**src/rtl/exec_alu_pipe.sv**
```systemverilog
// exec_alu_pipe: integer ALU with LATENCY-deep fast path. Mul/div unit is built only with EXEC_ALU_MULDIV_EN.
// Latency: LATENCY cycles on the fast path, XLEN+1 cycles for mul/div. Fast-path throughput is 1 op/cycle.
// Backpressure: oValid&!iReady freezes every stage. A mul/div op blocks input until its result drains.
module exec_alu_pipe #(
  parameter int XLEN    = 32,
  parameter int LATENCY = 2,
  parameter int REGW    = 5
) (
  input  logic            iClk,
  input  logic            iRst,
  input  logic            iFlush,
  input  logic            iValid,
  output logic            oReady,
  input  logic [3:0]      iOp,
  input  logic [XLEN-1:0] iOpA,
  input  logic [XLEN-1:0] iOpB,
  input  logic [REGW-1:0] iRdAddr,
  output logic            oValid,
  input  logic            iReady,
  output logic [XLEN-1:0] oResult,
  output logic [REGW-1:0] oRdAddr,
  output logic            oIllegal
);
  localparam int SHW = $clog2(XLEN);

  logic [SHW-1:0]  shamt;
  logic [XLEN-1:0] aluRes;
  logic            aluIll;
  logic            stall, accept, accFast;

  logic            stVld [LATENCY];
  logic [XLEN-1:0] stRes [LATENCY];
  logic [REGW-1:0] stTag [LATENCY];
  logic            stIll [LATENCY];

  assign shamt  = iOpB[SHW-1:0];
  assign stall  = oValid && !iReady;
  assign accept = iValid && oReady;

  always_comb begin
    aluRes = '0;
    aluIll = 1'b0;
    case (iOp)
      4'd0:    aluRes = iOpA + iOpB;
      4'd1:    aluRes = iOpA - iOpB;
      4'd2:    aluRes = iOpA << shamt;
      4'd3:    aluRes = {{(XLEN-1){1'b0}}, ($signed(iOpA) < $signed(iOpB))};
      4'd4:    aluRes = {{(XLEN-1){1'b0}}, (iOpA < iOpB)};
      4'd5:    aluRes = iOpA ^ iOpB;
      4'd6:    aluRes = iOpA >> shamt;
      4'd7:    aluRes = $signed(iOpA) >>> shamt;
      4'd8:    aluRes = iOpA | iOpB;
      4'd9:    aluRes = iOpA & iOpB;
      4'd10:   aluRes = iOpA;
      default: aluIll = 1'b1;
    endcase
  end

  // Result is formed in stage 0; later stages only delay it. Flush wins over stall.
  always_ff @(posedge iClk or posedge iRst) begin
    if (iRst) begin
      for (int i = 0; i < LATENCY; i++) begin
        stVld[i] <= 1'b0;
        stRes[i] <= '0;
        stTag[i] <= '0;
        stIll[i] <= 1'b0;
      end
    end else if (iFlush) begin
      for (int i = 0; i < LATENCY; i++) stVld[i] <= 1'b0;
    end else if (!stall) begin
      stVld[0] <= accFast;
      stRes[0] <= aluRes;
      stTag[0] <= iRdAddr;
      stIll[0] <= aluIll;
      for (int i = 1; i < LATENCY; i++) begin
        stVld[i] <= stVld[i-1];
        stRes[i] <= stRes[i-1];
        stTag[i] <= stTag[i-1];
        stIll[i] <= stIll[i-1];
      end
    end
  end

`ifdef EXEC_ALU_MULDIV_EN
  typedef enum logic [1:0] {IDLE, RUN, DONE} state_t;
  state_t          state, stateNext;
  logic            isMd, mdAcc, stagesEmpty;
  logic [XLEN-1:0] mdHi, mdLo, mdB;
  logic [1:0]      mdOp;
  logic [REGW-1:0] mdTag;
  logic [SHW-1:0]  mdCnt;
  logic [XLEN:0]   mulSum, divShift, divDiff;

  always_comb begin
    stagesEmpty = 1'b1;
    for (int i = 0; i < LATENCY; i++) if (stVld[i]) stagesEmpty = 1'b0;
  end

  assign isMd    = (iOp >= 4'd11) && (iOp <= 4'd14);
  // Mul/div may only start into an empty pipe so results stay in order.
  assign oReady  = !iRst && !iFlush && !stall && (state == IDLE) && (!isMd || stagesEmpty);
  assign accFast = accept && !isMd;
  assign mdAcc   = accept && isMd;

  always_ff @(posedge iClk or posedge iRst) begin
    if (iRst) state <= IDLE;
    else      state <= stateNext;
  end

  always_comb begin
    stateNext = state;
    if (iFlush) stateNext = IDLE;
    else begin
      case (state)
        IDLE:    if (mdAcc) stateNext = RUN;
        RUN:     if (mdCnt == SHW'(XLEN-1)) stateNext = DONE;
        DONE:    if (iReady) stateNext = IDLE;
        default: stateNext = IDLE;
      endcase
    end
  end

  // mdHi:mdLo is product (shift-add) or remainder:quotient (restoring divide).
  assign mulSum   = {1'b0, mdHi} + (mdLo[0] ? {1'b0, mdB} : '0);
  assign divShift = {mdHi, mdLo[XLEN-1]};
  assign divDiff  = divShift - {1'b0, mdB};

  always_ff @(posedge iClk or posedge iRst) begin
    if (iRst) begin
      mdHi  <= '0;
      mdLo  <= '0;
      mdB   <= '0;
      mdOp  <= '0;
      mdTag <= '0;
      mdCnt <= '0;
    end else if (mdAcc) begin
      mdHi  <= '0;
      mdLo  <= iOpA;
      mdB   <= iOpB;
      mdOp  <= 2'(iOp - 4'd11);
      mdTag <= iRdAddr;
      mdCnt <= '0;
    end else if (state == RUN) begin
      mdCnt <= mdCnt + SHW'(1);
      if (!mdOp[1]) begin
        mdHi <= mulSum[XLEN:1];
        mdLo <= {mulSum[0], mdLo[XLEN-1:1]};
      end else if (!divDiff[XLEN]) begin
        mdHi <= divDiff[XLEN-1:0];
        mdLo <= {mdLo[XLEN-2:0], 1'b1};
      end else begin
        mdHi <= divShift[XLEN-1:0];
        mdLo <= {mdLo[XLEN-2:0], 1'b0};
      end
    end
  end

  always_comb begin
    if (state == DONE) begin
      oValid   = 1'b1;
      oResult  = mdOp[0] ? mdHi : mdLo;
      oRdAddr  = mdTag;
      oIllegal = 1'b0;
    end else begin
      oValid   = stVld[LATENCY-1];
      oResult  = stRes[LATENCY-1];
      oRdAddr  = stTag[LATENCY-1];
      oIllegal = stIll[LATENCY-1];
    end
  end
`else
  assign oReady   = !iRst && !iFlush && !stall;
  assign accFast  = accept;
  assign oValid   = stVld[LATENCY-1];
  assign oResult  = stRes[LATENCY-1];
  assign oRdAddr  = stTag[LATENCY-1];
  assign oIllegal = stIll[LATENCY-1];
`endif

endmodule

```
**config.mk**
```make
export PLATFORM = asap7
export DESIGN_NAME = exec_alu_pipe
export DESIGN_NICKNAME = d
export VERILOG_FILES = /design/src/rtl/exec_alu_pipe.sv
export SDC_FILE = /design/constraint.sdc
export NUM_CORES = 1
export LEC_CHECK = 0
export BUFFER_PORTS_ARGS = -buffer_cell BUFx2_ASAP7_75t_R
export CORE_MARGIN = 3
export CORE_UTILIZATION = 50
export CORNER = WC
export DETAILED_ROUTE_END_ITERATION = 16
export MAX_ROUTING_LAYER = M5
export PLACE_DENSITY_LB_ADDON = 0.15
export SYNTH_ARGS = -nofsm -noshare
export SYNTH_HDL_FRONTEND = slang
export SYNTH_SLANG_ARGS = --single-unit
export TNS_END_PERCENT = 10
```
**constraint.sdc**
```tcl
# times in ps, capacitances in fF
create_clock -name iClk -period 2760 [get_ports iClk]
set_input_delay 552 -clock iClk [delete_from_list [all_inputs] [get_ports iClk]]
set_output_delay 552 -clock iClk [all_outputs]
set_load 1 [all_outputs]
```
Word level (Yosys, flattened, before mapping)
Cells that the tools add are included. W data, S select, Z words.

Register bits: 78. Output and inout bits: 40.

$add $sub $neg: 2. $lt $le $gt $ge: 2. Equal/unequal tests: 11. Shift operators: 3. Muxes and demuxes: 4. Bitwise gates (word level): 5. Reduce and logical (&&, ||, !) cells: 11.

Operators by type and width (number): $pmux W32 S11 (1); $lt A32 B32 Y1 (2); $add A32 B32 Y32 (1); $and A32 B32 Y32 (1); $or A32 B32 Y32 (1); $shl A32 B5 Y32 (1); $shr A32 B5 Y32 (1); $sshr A32 B5 Y32 (1); $sub A32 B32 Y32 (1); $xor A32 B32 Y32 (1); $eq A4 B3 Y1 const B (4); $eq A4 B4 Y1 const B (3); $reduce_or A11 Y1 (1); $eq A4 B2 Y1 const B (2); $eq A4 B1 Y1 const B (1); $logic_and A1 B1 Y1 (4); $logic_not A1 Y1 (4); $logic_not A4 Y1 (1); $mux W2 (2); $ne A2 B2 Y1 const B (1); $not A1 Y1 (2); $reduce_and A2 Y1 (1); $mux W1 (1).

Logic depth before layout (Yosys ltp)
Depth after elaboration: 7. Gate-level depth with buffers: 18.

Worst setup path after synthesis
Ideal clock, no wire load.

Path type: input to output. From: input port iRst. To: output port oReady. Arrival time: 1020.1 ps. Slack: 1187.9 ps. Stages: 2. Buffers on the path: 0. Cell sequence: INVx1 -> AND2x2.

Word-level cells in the longest chain between the ends: 3.

RTL lines: from (decl) (line 10) `input logic iRst,`; $logic_not A1 Y1 (line 172) `assign oReady = !iRst && !iFlush && !stall;`; $logic_and A1 B1 Y1 (2 in a row) (line 172); to (decl) (line 13) `output logic oReady,`.

Every way passes these cells.

Final worst setup path
From: input port iOpB[4]. To: register stRes[32] (netlist bit).

Word-level cells in the longest chain between the ends: 2.

RTL lines: from (decl) (line 16) `input logic [XLEN-1:0] iOpB,`; $lt A32 B32 Y1 (tied with other cells) (line 48) `4'd4: aluRes = {{(XLEN-1){1'b0}}, (iOpA < iOpB)};`; $pmux W32 S11 * (line 43) `case (iOp)`; to (signal, indexed assignment) (line 77) `stRes[i] <= stRes[i-1];`; to (decl) (line 32) `logic [XLEN-1:0] stRes [LATENCY];`.

Mark *: on every way between the ends. The rest lies on a longest branch, timed or not. A chain may end at the register's enable or synchronous reset.

==> impl_metrics.csv <==
group,metric,value,unit
timing,finalCriticalPeriod,1343,ps
cts,htreeDepth,3,
cells_and_area,syn_to_final_growth,2.45,%
route,drt_iter0_markers,783,
global_routing,track_usage,15.1,%
cts,clock-sinks,78,
synth,avgSynthCellArea,0.111,sq um
cells_and_area,layout.cells.most_common,"AO21x1",
critical_path,path_class,"in -> reg",
cts,path_clk_slew,21,ps
cells_and_area,layout_common_cells,"AO21x1, NAND2x1, OA21x2, OA211x2, INVx1",
floorplanning,die_y,26.7,um
timing,tightest_slew,266,ps
floorplanning,io_pins,118,
place,dp_hpwl,5830,um
cells_and_area,final_nets,2035,
pwr,p_leak,2180,nW
worst_hold_path,hold_path_class,"reg -> reg",
timing,hold_viol,0,
global_routing,grt_max_degree,89,
cts,holdBufCountCts,0,
cells_and_area,drive_gt1_share,39.3,%
synth,synth.yosys.seq_area_share,13.8,%
route,vias_per_cell,9.35,
global_routing,grt_overflow,0,
synth,synth_cells,1929,
critical_path,arrival,1397,ps
route,wirelength,7290,um
route,drc,0,
synth,syn_area,214,sq um
cells_and_area,diodes,0,
cts,insertion_delay,94,ps
floorplanning,core,418,sq um
outcome,status,"finished, final reports clean",
cts,cts_resized,0,
floorplanning,rows,75,
timing,finalMaxSlewViolations,0,
route,ant_nets,0,
floorplanning,start_util,51.3,%
synth,synth-seq-cells,78,
critical_path,critPathRequiredTime,2813,ps
cts,ctsLongestPathBuffers,2,
global_routing,first_global_vias,16400,
global_routing,grt_pass1_wl,10300,um
synth,synthDistinctLibCells,46,
critical_path,critPathCaptureType,"register",
synth,yosys_warnings,1,
place,port_buffers,117,
cts,cts.root.buffer_cell,"BUFx4",
timing,fmax,745,MHz
flow_run,cap_viol_max_count,0,
floorplanning,chipWidth,26.7,um
route,first_pass_iters,5,
synth,synthArstFlopShare,100,%
timing,post-route-period-util,48.7,%
timing,skew,5.68,ps
cells_and_area,nFillCells,2421,
route,vias,19700,
pwr,p_per_area,600,nW/um^2
pwr,vdd_drop_max,0.434,mV
floorplanning,dieArea,713,sq um
route,wire_per_inst,3.46,um
timing,fin_setup_tns,0,ps
critical_path,crit_fanout,30,
critical_path,start_kind,"input port",
cts,cts_tree,"done",
cts,cts_buffers,9,
timing,rsz0062_at_grt,"false",
synth,synthFlopType,"DFFASRHQNx1",
place,gp_congestion,0.750,
timing,setup_viol_count_final,0,
timing,max_slew_margin,17.0,%
pwr,p_total,0.132,mW
cts,post-cts-setup-buffer-count,0,
## flip-flops by register name, indices dropped and copies added (netlist names)
name,count
oResult,32
stTag,5
oRdAddr,5
stVld,1
oValid,1
oIllegal,1
stRes,32
stIll,1
## cell usage after synthesis, types with 3 or more instances
cell | n | area, sq um
NOR2x1 | 41 | 3.59
AO21x1 | 224 | 19.6
FAx1 | 3 | 0.612
OA211x2 | 147 | 17.1
AOI221x1 | 4 | 0.816
BUFx6f | 5 | 0.729
AND4x1 | 24 | 2.45
AO32x1 | 20 | 2.33
NAND2x1 | 176 | 15.4
OA22x2 | 8 | 1.17
BUFx3 | 10 | 0.875
BUFx4f | 7 | 0.816
AOI22x1 | 28 | 4.08
OA31x2 | 8 | 1.75
MAJx2 | 51 | 6.69
AO211x2 | 10 | 2.33
OA21x2 | 149 | 15.2
XNOR2x1 | 4 | 0.700
DFFASRHQNx1 | 78 | 29.6
AO221x1 | 45 | 6.56
AO22x1 | 13 | 1.71
OR2x2 | 44 | 3.85
XOR2x2 | 27 | 4.33
AO31x2 | 7 | 1.63
AOI211x1 | 18 | 3.15
NOR3x1 | 5 | 0.802
AOI21x1 | 44 | 5.13
OAI21x1 | 42 | 4.90
BUFx2 | 178 | 13.0
OR4x1 | 17 | 1.74
AND3x1 | 75 | 6.56
XNOR2x2 | 43 | 6.90
INVx1 | 141 | 6.17
OR5x1 | 4 | 0.467
AND2x2 | 112 | 9.80
OR3x1 | 88 | 7.70
AND5x1 | 4 | 0.467
OAI22x1 | 16 | 2.33
## worst max-delay path: stages
cell and delay, ps:
BUFx2 86, INVx1 32, BUFx2 92, NAND2x1 43, AO221x1 66, OA22x2 48, AO21x1 53, AO21x1 39
AO221x1 35, AND3x1 46, FAx1 37, OR3x1 56, NAND2x1 17, AO32x1 38, INVx1 13, OA211x2 51
OA211x2 57, AOI22x1 23
## routing by layer
metal | global-route usage, % | wire, um | vias to the layer above
M6 | - | 0 | 0
M1 | - | - | 6920
M4 | 5.10 | 1160 | 239
M5 | 3.41 | 354 | 0
M3 | 23.1 | 3400 | 1850
M7 | - | 0 | -
M2 | 24.8 | 2370 | 10700
## layout make-up
class | instances | area [sq um] | area share, %
Tap cell | 150 | 4.37 | 1.99
Clock buffer | 14 | 2.46 | 1.12
Inverter | 142 | 6.31 | 2.88
Multi-Input combinational cell | 1507 | 163 | 74.2
Sequential cell | 78 | 29.6 | 13.5
Tie cell | 78 | 3.41 | 1.55
Clock inverter | 2 | 0.146 | 0.0664
Timing Repair Buffer | 138 | 10.3 | 4.70
## power by group
group / internal [mW] / leakage [nW] / switching, mW / total (mW)
Combinational: 0.0347 / 1930 / 0.0412 / 0.0778
Sequential: 0.0281 / 201 / 0.00224 / 0.0306
Clock: 0.0142 / 51.4 / 0.00910 / 0.0233
## path summary, 6_finish.rpt
kind	endpoint	slack (ps)	startpoint	depth (start not counted)
max in group asynchronous	oResult[30]	2069	iRst	3
min	stRes[33]	87	stRes[33]	1
max reg2reg	stRes[60]	2018	oValid	10
max	stRes[32]	1417	iOpB[4]	18
min in group asynchronous	oResult[26]	491	iRst	2
min reg2reg	stRes[33]	87	stRes[33]	1
## cells by family after synthesis
kind of cell / after synthesis / share of synthesized area (%)
AO/OA/AOI/OAI: 786 / 42.2
AND/OR/NAND/NOR: 593 / 24.8
buffers and inverters: 343 / 10.1
flip-flops: 78 / 13.8
XOR/XNOR: 74 / 5.57
adder cells (fa/ha/maj): 54 / 3.41
other: 1 / 0.0204
## metrics by stage
stage | cells | hold WS, ps | area (sq um) | setup slack, ps | util (%)
floorplan | 2006 | 83.6 | 218 | 1188 | -
global placement | 2093 | 86.5 | 217 | 1341 | 51.9
detailed placement | 2093 | 87.7 | 217 | 1336 | 51.9
CTS | 2109 | 87.5 | 219 | 1432 | 52.5
global route | 2109 | 90.1 | 219 | 1395 | 52.5
finish | 2109 | 87.1 | 219 | 1417 | 52.5
(Power assumes the default switching activity.)
